===== config.mk =====
export PLATFORM = ihp-sg13g2
export DESIGN_NAME = pong_game_state
export DESIGN_NICKNAME = d
export VERILOG_FILES = /design/src/rtl/pong_game_state.sv
export SDC_FILE = /design/constraint.sdc
export NUM_CORES = 1
export LEC_CHECK = 0
export ABC_AREA = 1
export BUFFER_PORTS_ARGS = -buffer_cell sg13g2_buf_4
export CAP_MARGIN = 5
export CORE_MARGIN = 20
export CORE_UTILIZATION = 25
export DETAILED_ROUTE_END_ITERATION = 8
export MAX_ROUTING_LAYER = Metal4
export PLACE_DENSITY = 0.4
export SKIP_CTS_REPAIR_TIMING = 1
export SLEW_MARGIN = 20
export SYNTH_ARGS = -nofsm -noshare
export SYNTH_HDL_FRONTEND = slang
export SYNTH_SLANG_ARGS = --single-unit

===== constraint.sdc =====
create_clock -name clk -period 1.8 [get_ports clk]
set_input_delay 0.18 -clock clk [delete_from_list [all_inputs] [get_ports clk]]
set_output_delay 0.18 -clock clk [all_outputs]
set_load 0.01 [all_outputs]

===== src/rtl/pong_game_state.sv =====
// pong_game_state: per-frame Pong engine. Holds paddles, ball, scores and the
// serve/play/point/over sequence; everything advances on frame_tick only.
//
// state     | meaning
// SERVE (0) | ball parked at centre while the serve counter runs
// PLAY  (1) | ball moving: wall bounces, paddle hits, misses
// POINT (2) | one frame after a miss: recentre, aim at the conceding side
// OVER  (3) | a score reached SCORE_MAX; frozen until start
module pong_game_state #(
    parameter int H_ACTIVE     = 640,
    parameter int V_ACTIVE     = 480,
    parameter int PADDLE_H     = 64,
    parameter int PADDLE_W     = 8,
    parameter int PADDLE_XL    = 16,
    parameter int PADDLE_XR    = 616,
    parameter int PADDLE_SPEED = 4,
    parameter int BALL_SIZE    = 8,
    parameter int BALL_SPEED   = 2,
    parameter int SCORE_MAX    = 9,
    parameter int SERVE_FRAMES = 60
) (
    input  logic       clk,
    input  logic       rst,
    input  logic       frame_tick,
    input  logic       btn_l_up,
    input  logic       btn_l_dn,
    input  logic       btn_r_up,
    input  logic       btn_r_dn,
    input  logic       start,
    output logic [9:0] paddle_l_y,
    output logic [9:0] paddle_r_y,
    output logic [9:0] ball_x,
    output logic [9:0] ball_y,
    output logic [3:0] score_l,
    output logic [3:0] score_r,
    output logic [1:0] state,
    output logic       game_over
);
    typedef enum logic [1:0] {
        ST_SERVE = 2'd0,
        ST_PLAY  = 2'd1,
        ST_POINT = 2'd2,
        ST_OVER  = 2'd3
    } state_t;

    localparam int CNT_W = $clog2(SERVE_FRAMES);

    // Signed 12-bit working constants so underflow shows up as a sign bit.
    localparam logic signed [11:0] PY_MAX = 12'(V_ACTIVE - PADDLE_H);
    localparam logic signed [11:0] P_SPD  = 12'(PADDLE_SPEED);
    localparam logic signed [11:0] B_SPD  = 12'(BALL_SPEED);
    localparam logic signed [11:0] B_SIZE = 12'(BALL_SIZE);
    localparam logic signed [11:0] P_H    = 12'(PADDLE_H);
    localparam logic signed [11:0] BY_MAX = 12'(V_ACTIVE - BALL_SIZE);
    localparam logic signed [11:0] FACE_L = 12'(PADDLE_XL + PADDLE_W);
    localparam logic signed [11:0] FACE_R = 12'(PADDLE_XR);
    localparam logic signed [11:0] MISS_R = 12'(H_ACTIVE - BALL_SIZE);

    localparam logic [9:0]       BALL_X0   = 10'((H_ACTIVE - BALL_SIZE) / 2);
    localparam logic [9:0]       BALL_Y0   = 10'((V_ACTIVE - BALL_SIZE) / 2);
    localparam logic [9:0]       PADDLE_Y0 = 10'((V_ACTIVE - PADDLE_H) / 2);
    localparam logic [9:0]       BALL_YTOP = 10'(V_ACTIVE - BALL_SIZE);
    localparam logic [9:0]       HIT_XL    = 10'(PADDLE_XL + PADDLE_W);
    localparam logic [9:0]       HIT_XR    = 10'(PADDLE_XR - BALL_SIZE);
    localparam logic [3:0]       SCORE_TOP = 4'(SCORE_MAX);
    localparam logic [CNT_W-1:0] SERVE_END = CNT_W'(SERVE_FRAMES - 1);

    state_t           st_q, st_n;
    logic [CNT_W-1:0] cnt_q, cnt_n;
    logic             dx_q, dx_n;   // 1 = moving right
    logic             dy_q, dy_n;   // 1 = moving down
    logic [9:0]       pl_n, pr_n, bx_n, by_n;
    logic [3:0]       sl_n, sr_n;

    logic signed [11:0] bx, by, pl, pr, nx, ny;
    logic               ov_l, ov_r, hit_l, hit_r, miss_l, miss_r;

    function automatic logic [9:0] paddle_step(input logic [9:0] y,
                                               input logic up, input logic dn);
        logic signed [11:0] t;
        t = {2'b00, y};
        if (up && !dn) begin
            t = t - P_SPD;
            if (t[11]) t = '0;
        end else if (dn && !up) begin
            t = t + P_SPD;
            if (t > PY_MAX) t = PY_MAX;
        end
        return t[9:0];
    endfunction

    function automatic logic [3:0] score_inc(input logic [3:0] s);
        return (s >= SCORE_TOP) ? SCORE_TOP : s + 4'd1;
    endfunction

    assign state     = st_q;
    assign game_over = (st_q == ST_OVER);

    // Next-frame computation; collision tests use the pre-update ball and paddles.
    always_comb begin
        pl_n  = paddle_l_y;
        pr_n  = paddle_r_y;
        bx_n  = ball_x;
        by_n  = ball_y;
        dx_n  = dx_q;
        dy_n  = dy_q;
        sl_n  = score_l;
        sr_n  = score_r;
        st_n  = st_q;
        cnt_n = cnt_q;

        bx = {2'b00, ball_x};
        by = {2'b00, ball_y};
        pl = {2'b00, paddle_l_y};
        pr = {2'b00, paddle_r_y};
        nx = dx_q ? bx + B_SPD : bx - B_SPD;
        ny = dy_q ? by + B_SPD : by - B_SPD;

        ov_l   = (by + B_SIZE > pl) && (by < pl + P_H);
        ov_r   = (by + B_SIZE > pr) && (by < pr + P_H);
        hit_l  = !dx_q && (bx >= FACE_L) && (nx <= FACE_L) && ov_l;
        hit_r  = dx_q && (bx + B_SIZE <= FACE_R) && (nx + B_SIZE >= FACE_R) && ov_r;
        miss_l = !dx_q && !hit_l && (nx[11] || nx == '0);
        miss_r = dx_q && !hit_r && (nx >= MISS_R);

        if (frame_tick) begin
            if (st_q != ST_OVER) begin
                pl_n = paddle_step(paddle_l_y, btn_l_up, btn_l_dn);
                pr_n = paddle_step(paddle_r_y, btn_r_up, btn_r_dn);
            end
            case (st_q)
                ST_SERVE: begin
                    bx_n = BALL_X0;
                    by_n = BALL_Y0;
                    if (cnt_q == SERVE_END) begin
                        cnt_n = '0;
                        st_n  = ST_PLAY;
                    end else begin
                        cnt_n = cnt_q + 1'b1;
                    end
                end
                ST_PLAY: begin
                    if (ny[11]) begin
                        by_n = '0;
                        dy_n = 1'b1;
                    end else if (ny >= BY_MAX) begin
                        by_n = BALL_YTOP;
                        dy_n = 1'b0;
                    end else begin
                        by_n = ny[9:0];
                    end
                    if (hit_l) begin
                        bx_n = HIT_XL;
                        dx_n = 1'b1;
                    end else if (hit_r) begin
                        bx_n = HIT_XR;
                        dx_n = 1'b0;
                    end else begin
                        bx_n = nx[11] ? '0 : nx[9:0];
                        if (miss_l) begin
                            sr_n = score_inc(score_r);
                            st_n = ST_POINT;
                        end else if (miss_r) begin
                            sl_n = score_inc(score_l);
                            st_n = ST_POINT;
                        end
                    end
                end
                ST_POINT: begin
                    // dx was left untouched by the miss, so it already points
                    // at the player who conceded.
                    bx_n = BALL_X0;
                    by_n = BALL_Y0;
                    st_n = (score_l == SCORE_TOP || score_r == SCORE_TOP) ? ST_OVER : ST_SERVE;
                end
                ST_OVER: begin
                    if (start) begin
                        sl_n  = '0;
                        sr_n  = '0;
                        bx_n  = BALL_X0;
                        by_n  = BALL_Y0;
                        cnt_n = '0;
                        st_n  = ST_SERVE;
                    end
                end
            endcase
        end
    end

    // Game state registers; reset wins over frame_tick.
    always_ff @(posedge clk) begin
        if (rst) begin
            paddle_l_y <= PADDLE_Y0;
            paddle_r_y <= PADDLE_Y0;
            ball_x     <= BALL_X0;
            ball_y     <= BALL_Y0;
            dx_q       <= 1'b1;
            dy_q       <= 1'b1;
            score_l    <= '0;
            score_r    <= '0;
            st_q       <= ST_SERVE;
            cnt_q      <= '0;
        end else begin
            paddle_l_y <= pl_n;
            paddle_r_y <= pr_n;
            ball_x     <= bx_n;
            ball_y     <= by_n;
            dx_q       <= dx_n;
            dy_q       <= dy_n;
            score_l    <= sl_n;
            score_r    <= sr_n;
            st_q       <= st_n;
            cnt_q      <= cnt_n;
        end
    end
endmodule

==> summary by stage, run 1 <==
Outcome
The run finished with clean final reports.

Power and ir drop
The total power per unit cell area is 286 nW/um^2. The worst IR drop on VDD is 6560 uV. The total leakage power is 1350 nW.

Cells and area
0 antenna diodes ended up in the layout. Compared with the post-synthesis result, the final layout area differs by 20.2%. The share of final-layout standard cells stronger than drive strength 1 is 0.168. After the last flow step, the layout net total stands at 833.

Setup path
For this design, the slowest cell found on the critical path is sg13g2_dfrbpq_2. In this design, the stage delay of the slowest critical-path cell is 0.21 ns. The number of buffers and inverters on the critical path is 2. The kind of cell adding the most delay to the critical path is simple AND/OR/NAND/NOR gates. The kind of end point of the critical path is a register. STA puts the critical path data arrival time at 1.82 ns. Of all nets on the critical path, the largest fanout is 6.

Walking the worst path, the cells encountered are nor2_2 > buf_1 > nand2_2 > nor3_2 > nand3_1 > nand3_1 > nand2_2 > nor2_2 > nand3b_1 > o21ai_1 > nand3_1 > buf_4 > a21oi_1 > nand2b_1. The cell that appears most often on the critical path is sg13g2_nand3_1. The critical path is of the register to register type. The worst setup path is launched from a register. The data required time at the worst endpoint is 1.87 ns.

Timing
The number of hold violations in the final report is 0. The transition time at the pin with the least slew margin is 0.358 ns. The worst relative slew slack is 0.857.

The max-slew violation total from the final report is 0. The number of setup violations in the final report is 0. The maximum operating frequency is 0.571 GHz.

The final hold slack is 0.151 ns. Of the available clock period, the critical path in the final layout requires 0.974. The shortest clock period the worst path allows after layout is 1.75 ns. On the final layout, the worst clock skew is 0.00571 ns. The max-fanout violation count is 0. Setup repair after global routing could not meet its margin everywhere. Setup slack on the critical path of the routed design comes to 0.0472 ns.

Worst hold path
The worst min-delay path category is input pin to register.

Logic synthesis
The top-area cell type share of the netlist area is 0.317. Of the total synthesized cell area, the portion taken by AND, OR, NAND and NOR gates is 0.333. For this run, the number of Yosys warnings is 1. After synthesis, the cell types taking the most area are sg13g2_dfrbpq_1, sg13g2_nand2_1, sg13g2_a21oi_1. The predominant post-synthesis flop cell is sg13g2_dfrbpq_1.

The synthesized area is 7890 um^2. The distinct cell type count after synthesis is 32. The part of the Yosys area used for sequential elements is 0.317. After synthesis, the share of cell area in mux cells is 0.

In this run, synthesis produced a sequential element count of 51. The xor and xnor area share after synthesis is 0.0442. After synthesis, the mean cell area works out to 11.7 um^2. The biggest area contributor in the post-synthesis netlist is sg13g2_dfrbpq_1. The synthesized-area fraction occupied by ao, oa, aoi and oai cells is 0.191. After synthesis, the largest family of logic cells by area is simple AND/OR/NAND/NOR gates.

The post-synthesis cell count is 675.

Placement
The placed wire-length estimate is 15800 um. The count of buffers added on input and output ports is 51. The post-place setup slack is 0.0187 ns. At the end of routability-driven placement, the weighted congestion stood at 0.617.

Job
Across the run, the number of max-cap violations was 0.

Routing
The residual DRC count is 0. Dividing the detail-routed wire length by the instance count gives 23.6 um. Using the TritonRoute via totals, the vias-per-cell ratio works out to 5.52. The total routed wirelength is 19600 um. The count of nets left with antenna violations once routing finished came out at 0.

The total vias in the final route is 4571. The starting DRC count in detailed routing is 172. The first detailed-routing pass ran for 4 iterations.

GRT
The pin count of the biggest net entering global routing is 9. The via count of the first global-routing pass is 4664. The initial antenna violation count was 0. Across every metal layer, demand over resource in global routing totals 0.0758.

The first-pass GRT wire length is 30000 um. The overall overflow remaining after global route is 0.

Floorplan
The well-tap cell count is 0. In this run the vertical extent of the chip is 218 um. The area of the die is 47400 um^2. The die is 218 um wide. The core region is 30800 um^2. The number of top-level pins is 59. The initial utilization of the core area, before any placement, comes to 0.256.

In this run the core area contains 46 standard-cell rows.

CTS
TritonCTS built the clock tree. The tree is rooted in a sg13g2_buf_8. Clock-pin slew was measured on the worst setup and hold paths at 0.03 ns.

The clock latency on the worst-skew pair is 0.19 ns. The maximum level of the CTS H-tree is 3. Counting the buffers created by CTS gives 9. The number of clock sinks is 51.

The clock passes through at most 2 buffers.
[cell type report]
class | count | area (um^2)
Clock inverter | 5 | 27.2
Clock buffer | 9 | 212
Inverter | 98 | 552
Sequential cell | 51 | 2510
Tie cell | 58 | 421
Timing Repair Buffer | 116 | 1230
Multi-Input combinational cell | 491 | 4530
Fill cell | 2185 | 21300
[synthesized netlist by cell type (4+ instances only)]
| master | instances |
|---|---|
| sg13g2_nand2_2 | 29 |
| sg13g2_nand2_1 | 115 |
| sg13g2_a21oi_1 | 64 |
| sg13g2_o21ai_1 | 59 |
| sg13g2_dfrbpq_1 | 51 |
| sg13g2_nor2_2 | 11 |
| sg13g2_nor2b_1 | 6 |
| sg13g2_nor2_1 | 68 |
| sg13g2_nand4_1 | 4 |
| sg13g2_a21o_1 | 5 |
| sg13g2_buf_1 | 23 |
| sg13g2_buf_8 | 5 |
| sg13g2_inv_1 | 93 |
| sg13g2_a221oi_1 | 5 |
| sg13g2_a21oi_2 | 5 |
| sg13g2_a22oi_1 | 17 |
| sg13g2_nor3_1 | 17 |
| sg13g2_nor2b_2 | 4 |
| sg13g2_nand3_1 | 46 |
| sg13g2_xnor2_1 | 23 |
| sg13g2_nand2b_1 | 5 |
[cells in the final DEF, fill, tap and decap left out, types with 7 or more instances in the layout]
cell,netlist,routed
sg13g2_nand2_1,115,108
sg13g2_inv_1,93,97
sg13g2_nor2_1,68,67
sg13g2_a21oi_1,64,62
sg13g2_buf_1,23,60
sg13g2_o21ai_1,59,59
sg13g2_buf_4,2,53
sg13g2_tiehi,1,51
sg13g2_nand3_1,46,46
sg13g2_dfrbpq_1,51,46
sg13g2_nand2_2,29,36
sg13g2_xnor2_1,23,23
sg13g2_nor3_1,17,17
sg13g2_a22oi_1,17,17
sg13g2_nor2_2,11,12
sg13g2_buf_8,5,9
sg13g2_a21oi_2,5,7
sg13g2_tielo,1,7
[metrics by stage]
stage,cell area (um^2),total power [mW],setup TNS [ns],util,std cells
after floorplan,8300,1.85,0,-,731
after global placement,9010,2.00,0,0.293,792
after detailed placement,9010,2.00,0,0.293,792
after CTS,9250,2.74,0,0.300,806
after global routing,9480,2.85,-0.504,0.308,828
final,9480,2.71,0,0.308,828
[cell families after synthesis]
logic type / Yosys count
AOI/OAI and AO/OA: 155
xor gates and xnor gates: 24
buffers and inverters: 131
DFF: 51
other: 2
and+or+nand+nor: 312
[routing by layer]
metal,wire (um),part of all wire,vias up,track usage
Metal5,0,0,-,-
Metal4,317,0.016,0,0.00250
Metal3,8850,0.45,44,0.0905
Metal2,10400,0.53,2046,0.130
Metal1,-,-,2481,-
[report_power, final]
part | total, mW | switching, mW | internal [mW]
clock network | 0.721 | 0.342 | 0.378
registers | 1.58 | 0.0338 | 1.54
logic | 0.416 | 0.261 | 0.155
total | 2.71 | 0.637 | 2.07
[path summary, 6_finish.rpt]
kind,startpoint,end,slack [ns],cells after the start
worst max-delay path,ball_x[2],ball_x[3],0.05,14
worst max register to register,ball_x[2],ball_x[3],0.05,14
worst min register to register,cnt_q[4],cnt_q[4],0.30,2
worst min-delay path,rst,ball_x[1],0.15,2
[state kept, by name, summed over array words and instances, names as in the netlist]
register	flops
paddle_r_y	8
cnt_q	6
ball_x	9
paddle_l_y	8
score_l	4
score_r	4
dx_q	1
ball_y	8
dy_q	1
state	2
No activity file was read; power rests on OpenSTA's default activity.
==> inputs of run 2 (changes only) <==
--- a/config.mk
+++ b/config.mk
@@ -13,6 +13,7 @@
 export DETAILED_ROUTE_END_ITERATION = 8
 export MAX_ROUTING_LAYER = Metal4
 export PLACE_DENSITY = 0.4
+export RECOVER_POWER = 100
 export SKIP_CTS_REPAIR_TIMING = 1
 export SLEW_MARGIN = 20
 export SYNTH_ARGS = -nofsm -noshare
==> summary by stage, run 2 (synthesis gave the netlist of run 1 again) <==
Placement
The total cell area at the placement stage is 9010 um^2. The congestion estimate from routability-driven global placement came to 0.617. After detailed placement, the design holds a cell count of 792. Input and output buffers added on the ports amount to 51. The wire-length estimate of the detail-placed layout is 15800 um.

The post-place setup slack is 0.0187 ns.

Timing
The clock arrives with 0.00514 ns of skew. The number of setup violations in the final report is 0. The number of hold violations in the final report is 0. The part of the cycle the worst path needs is 0.978.

The final critical-path setup slack is 0.0396 ns. The max-fanout violation count is 0. Counting I/O delays and the setup requirement, the final critical path takes 1.76 ns. The worst pin sits at a relative slew slack of 0.857.

Setup repair after global routing could not meet its margin everywhere. For the final routed database, the setup TNS stands at 0 ns. The maximum operating frequency is 0.568 GHz. The max-slew violation total from the final report is 0. The transition time at the pin with the least slew margin is 0.358 ns.

CTS
Clock latency on the worst-skew pair, taken at its later pin, is 0.19 ns. The number of buffers added by the clock tree synthesis step is 9. The maximum number of buffers from clock root to sink is 2.

The tree is rooted in a sg13g2_buf_8. Clock-pin slew was measured on the worst setup and hold paths at 0.03 ns. For this design, the sink count on the clock tree is 51. The maximum level of the CTS H-tree is 3. The TritonCTS clock tree is built.

Cells and area
The diode insertion count for antenna repair is 0. The register with the most flip-flops in the layout has 9 of them. In the layout the commonest cells are sg13g2_nand2_1, sg13g2_inv_1, sg13g2_nor2_1, sg13g2_buf_1, sg13g2_a21oi_1.

The top register by number of flip-flops is ball_x. Fill cells in the final layout number 2189. From synthesis to final layout, the design area changed by 19.8%. The share of final-layout standard cells stronger than drive strength 1 is 0.156. The net count of the finished layout is 833. Leaving out fill and tap cells, the most frequent cell in the layout is sg13g2_nand2_1. The count of cells in the finished layout, fillers not included, comes to 828. The post-route cell area is 9450 um^2.

Setup path
The startpoint type of the worst setup path is a register. The master of the slowest instance on the critical path is sg13g2_dfrbpq_2. By startpoint and endpoint, the worst setup path is classified as register to register. The data required time at the worst endpoint is 1.87 ns. Walking the worst path, the cells encountered are nor2_2 > buf_1 > nand2_2 > nor3_2 > nand3_1 > nand3_1 > nand2_2 > nor2_2 > nand3b_1 > o21ai_1 > nand3_1 > buf_4 > a21oi_1 > nand2b_1. The most repeated library cell on the critical path is sg13g2_nand3_1. At the worst endpoint, the arrival time is 1.83 ns.

The biggest fanout along the worst timing path is 6. STA classifies the critical path endpoint as a register. The largest single stage delay on the critical path is 0.21 ns.

Floorplan
The horizontal die dimension is 218 um. The number of top-level pins is 59. Tap insertion was completed with 0 tapcells.

The effective utilization at floorplan is 0.256. The core region area is 30800 um^2. The floorplan has 46 rows. The die covers 47400 um^2. The die is 218 um tall.

GRT
The first-pass GRT wire length is 30000 um. The overall fraction of global-route tracks in use is 0.0758. Entering global routing, the biggest net connects 9 pins. The overall overflow remaining after global route is 0.

The initial antenna violation count was 0. The via count of the first global-routing pass is 4664.

Routing
After detailed routing, the average wire length per cell comes to 23.7 um. The total vias in the final route is 4580. The residual DRC count is 0. The first-pass iteration count of the detailed router is 4.

The starting DRC count in detailed routing is 175. After detailed routing, the total wire length is 19600 um. The number of vias per cell is 5.53.

In this run the remaining antenna-violating nets after routing total 0.

Power and ir drop
The overall power after layout is 2.71 mW. The total power per unit cell area is 287 nW/um^2. IR analysis of the VDD net gives a maximum drop of 6520 uV. Summed over all cells, the static leakage comes to 1350 nW.

Outcome
The flow ran to the end, and the final reports show no timing, DRC or antenna violations.

Worst hold path
The min-delay analysis places its worst path in the category input pin to register.

Job
The number of maximum-capacitance constraint violations is 0.
## run 2: changes by cell type in the layout (fill, tap and decap cells not counted)
cell and change:
sg13g2_buf_4 -10, sg13g2_dlygate4sd2_1 +6, sg13g2_buf_1 +4
## run 2: power by group
| group | total (mW) | internal (mW) | switching [mW] |
|---|---|---|---|
| Clock | 0.718 | 0.377 | 0.339 |
| Sequential | 1.58 | 1.54 | 0.0334 |
| Combinational | 0.415 | 0.154 | 0.261 |
| Total | 2.71 | 2.07 | 0.633 |
## run 2: stage by stage
stage / hold WS (ns) / utilization
floorplan: 0.275 / -
global placement: 0.294 / 0.293
detailed placement: 0.290 / 0.293
CTS: 0.135 / 0.300
global route: 0.130 / 0.307
finish: 0.152 / 0.307
## run 2: path summary, 6_finish.rpt
check             from        end  slack, ns  cells after the start
max          ball_x[2]  ball_x[3]       0.04                     14
min                rst  ball_x[1]       0.15                      2
max reg2reg  ball_x[2]  ball_x[3]       0.04                     14
min reg2reg   cnt_q[4]   cnt_q[4]       0.30                      2
## run 2: metal layers
metal | vias up | global-route usage | routed length, um
Metal5 | - | - | 0
Metal4 | 0 | 0.00250 | 354
Metal3 | 59 | 0.0905 | 8840
Metal2 | 2041 | 0.130 | 10400
Metal1 | 2480 | - | -
## run 2: layout make-up
| cell class | count | area [um^2] | area share |
|---|---|---|---|
| clock buffer | 9 | 212 | 0.0225 |
| clock inverter | 5 | 27.2 | 0.00288 |
| inverter | 98 | 552 | 0.0584 |
| multi-input combinational | 491 | 4530 | 0.479 |
| sequential | 51 | 2510 | 0.265 |
| tie | 58 | 421 | 0.0445 |
| timing repair buffer | 116 | 1200 | 0.127 |
## run 2: worst max-delay path: cells and delay by family (launching register included)
kind,cells,cell delay [ns]
simple gates,10,1.03
buf+inv,2,0.19
flops,1,0.21
compound gates,2,0.21
==> inputs of run 3 (changes only) <==
--- a/config.mk
+++ b/config.mk
@@ -8,11 +8,12 @@
 export ABC_AREA = 1
 export BUFFER_PORTS_ARGS = -buffer_cell sg13g2_buf_4
 export CAP_MARGIN = 5
+export CORE_ASPECT_RATIO = 0.9
 export CORE_MARGIN = 20
 export CORE_UTILIZATION = 25
 export DETAILED_ROUTE_END_ITERATION = 8
 export MAX_ROUTING_LAYER = Metal4
-export PLACE_DENSITY = 0.4
+export PLACE_DENSITY_LB_ADDON = 0.15
 export RECOVER_POWER = 100
 export SKIP_CTS_REPAIR_TIMING = 1
 export SLEW_MARGIN = 20
==> summary by stage, run 3 (synthesis gave the netlist of run 1 again) <==
Outcome
The run finished with clean final reports.

Floorplan
The design received a total of 0 well taps at floorplan. The floorplan has 43 rows. The number of top-level pins is 59. The effective utilization at floorplan is 0.260. The horizontal die dimension is 227 um. The die covers 47400 um^2. The die height is 209 um. The region available for standard cell placement spans 30300 um^2.

Job
The tool flagged a number of max-cap violations equal to 0.

Routing
The total routed wire length on the Metal2 layer is 9990 um. The first-pass iteration count of the detailed router is 5. Once detail routing completed, the nets flagged for antenna violations numbered 0.

Wire segments on Metal4 add up to 467 um in the final route. The residual DRC count is 0. The total vias in the final route is 4630. The routed length on Metal3 is 9590 um. After detailed routing, the number of vias per cell comes to 5.62.

After detailed routing, the average wire length per cell comes to 24.3 um. The starting DRC count in detailed routing is 158. The total routed wirelength is 20100 um.

GRT
In the global route stage, Metal2 resource usage came out at 0.130. After global routing the overflow that remains totals 0. The via count of the first global-routing pass came to 4708. For this run, the total global-route usage over all layers was measured as 0.0790.

The initial antenna violation count is 0. The first-pass GRT wire length is 30600 um. For this run, global-route usage on Metal4 was measured as 0.000759. The layer flagged by global routing as most heavily used is Metal2.

The Metal3 track demand over resource is 0.0996. The pin count of the biggest net entering global routing is 9.

Timing
In this run the tightest slew margin relative to its limit is 0.863. The maximum operating frequency is 0.583 GHz. The number of hold violations in the final report is 0.

In the finished design, the share of the clock period the worst path needs comes to 0.952. The number of setup violations in the final report is 0. The max-fanout violation count is 0. The shortest clock period the worst path allows after layout is 1.71 ns. For the pin with the worst max-slew slack, the measured transition is 0.343 ns. The final hold slack is 0.175 ns. Setup repair after global routing could not meet its margin everywhere. The max-slew violation total from the final report is 0. The worst clock skew on the final layout is 0.00526 ns.

CTS
TritonCTS built the clock tree. The cell sitting at the root of the clock tree is a sg13g2_buf_8. The maximum level of the CTS H-tree is 3. Clock-pin slew was measured on the worst setup and hold paths at 0.03 ns.

The clock latency on the worst-skew pair is 0.19 ns. The clock drives 51 sinks. The maximum number of buffers from clock root to sink is 2. Buffers inserted during clock tree synthesis total 9.

Setup path
The startpoint of the worst-slack reg-to-reg timing path is ball_x[2]. The setup slack of the most critical reg-to-reg path is 0.09 ns. The worst setup path is captured at a register. Of all nets on the critical path, the largest fanout is 6. For the worst flop-to-flop path, the logic depth is 14. The startpoint-to-endpoint class of the critical path is register to register.

The worst register-to-register path ends at state[0]. The data arrival time of the worst path is 1.78 ns. The startpoint type of the worst setup path is a register.

Data on the critical path is required at its endpoint by 1.87 ns.

Power and ir drop
The overall power after layout is 2.69 mW. The total leakage power is 1320 nW. The total power per unit cell area is 287 nW/um^2. The worst-case IR drop observed on VDD is 4730 uV.

Cells and area
The library cells used most frequently in the layout, excluding fill and tap cells, are sg13g2_nand2_1, sg13g2_inv_1, sg13g2_buf_1, sg13g2_nor2_1, sg13g2_a21oi_1. The count of non-filler cells in the finished layout is 824. Summing all non-filler instances in the final layout gives an area of 9400 um^2. The top register by number of flip-flops is ball_x. The final layout net count is 829.

The area growth from synthesis to layout is 19.2%. Leaving out fill and tap cells, the most frequent cell in the layout is sg13g2_nand2_1. In the final layout, the share of cells above drive strength 1 is 0.147. The diode insertion count for antenna repair is 0. The register with the most flip-flops in the layout has 9 of them.

Placement
Buffers placed on the I/O ports in this run total 51. The total cell area at the placement stage is 8980 um^2. Detailed placement finished with a half-perimeter wire length of 16000 um. The placer's final routability congestion estimate is 0.605. The instance count after placement with tap cells included is 788.

Worst hold path
The worst hold path passes through 2 cells. The start point of the worst hold path is rst. The min-delay analysis places its worst path in the category input pin to register.

The path with the worst hold slack has its endpoint at paddle_l_y[3].
run 3: worst max path at each step:
stage / startpoint / to / cells after the start
after global placement: ball_y[3] / ball_y[7] / 14
after CTS: ball_x[1] / dx_q / 14
final: ball_x[2] / state[0] / 14
after detailed placement: ball_x[1] / dx_q / 14
after floorplan: ball_x[1] / dx_q / 17
after global routing: ball_x[2] / score_r[0] / 14
run 3: area by class of cell:
class,count,area [um^2]
inverters,98,550
flip-flops and latches,51,2500
tie cells,58,421
repair buffers,112,1140
multi-input cells,491,4550
fillers,2149,20900
clock buffers,9,212
clock inverters,5,27.2
run 3: metal layers:
layer | up-vias | share of wire
Metal1 | 2468 | -
Metal2 | 2083 | 0.50
Metal3 | 79 | 0.48
Metal4 | 0 | 0.023
Metal5 | - | 0
run 3: power breakdown:
| group | switching (mW) | internal [mW] | total, mW |
|---|---|---|---|
| clock | 0.327 | 0.377 | 0.706 |
| combinational | 0.263 | 0.150 | 0.413 |
| sequential | 0.0338 | 1.54 | 1.58 |
run 3: through the flow:
stage	util	setup WS [ns]	setup TNS (ns)
2_1_floorplan	-	0.301	0
3_3_place_gp	0.296	0.0696	0
3_5_place_dp	0.296	0.0134	0
4_1_cts	0.304	-0.00117	-0.00117
5_1_grt	0.310	-0.0512	-0.375
6_report	0.310	0.0858	0
run 3: critical path, cell delays in order (launching register included):
cell and delay (ns):
sg13g2_dfrbpq_2 0.21, sg13g2_nor2_2 0.13, sg13g2_nand2_2 0.07, sg13g2_o21ai_1 0.12, sg13g2_xnor2_1 0.23, sg13g2_nand3_1 0.18, sg13g2_nand3_1 0.07, sg13g2_nand3_1 0.11
sg13g2_nand2_2 0.07, sg13g2_nand2_2 0.07, sg13g2_nand3_1 0.10, sg13g2_nand2_2 0.08, sg13g2_nand2_1 0.05, sg13g2_nand2_2 0.05, sg13g2_nor2b_2 0.05
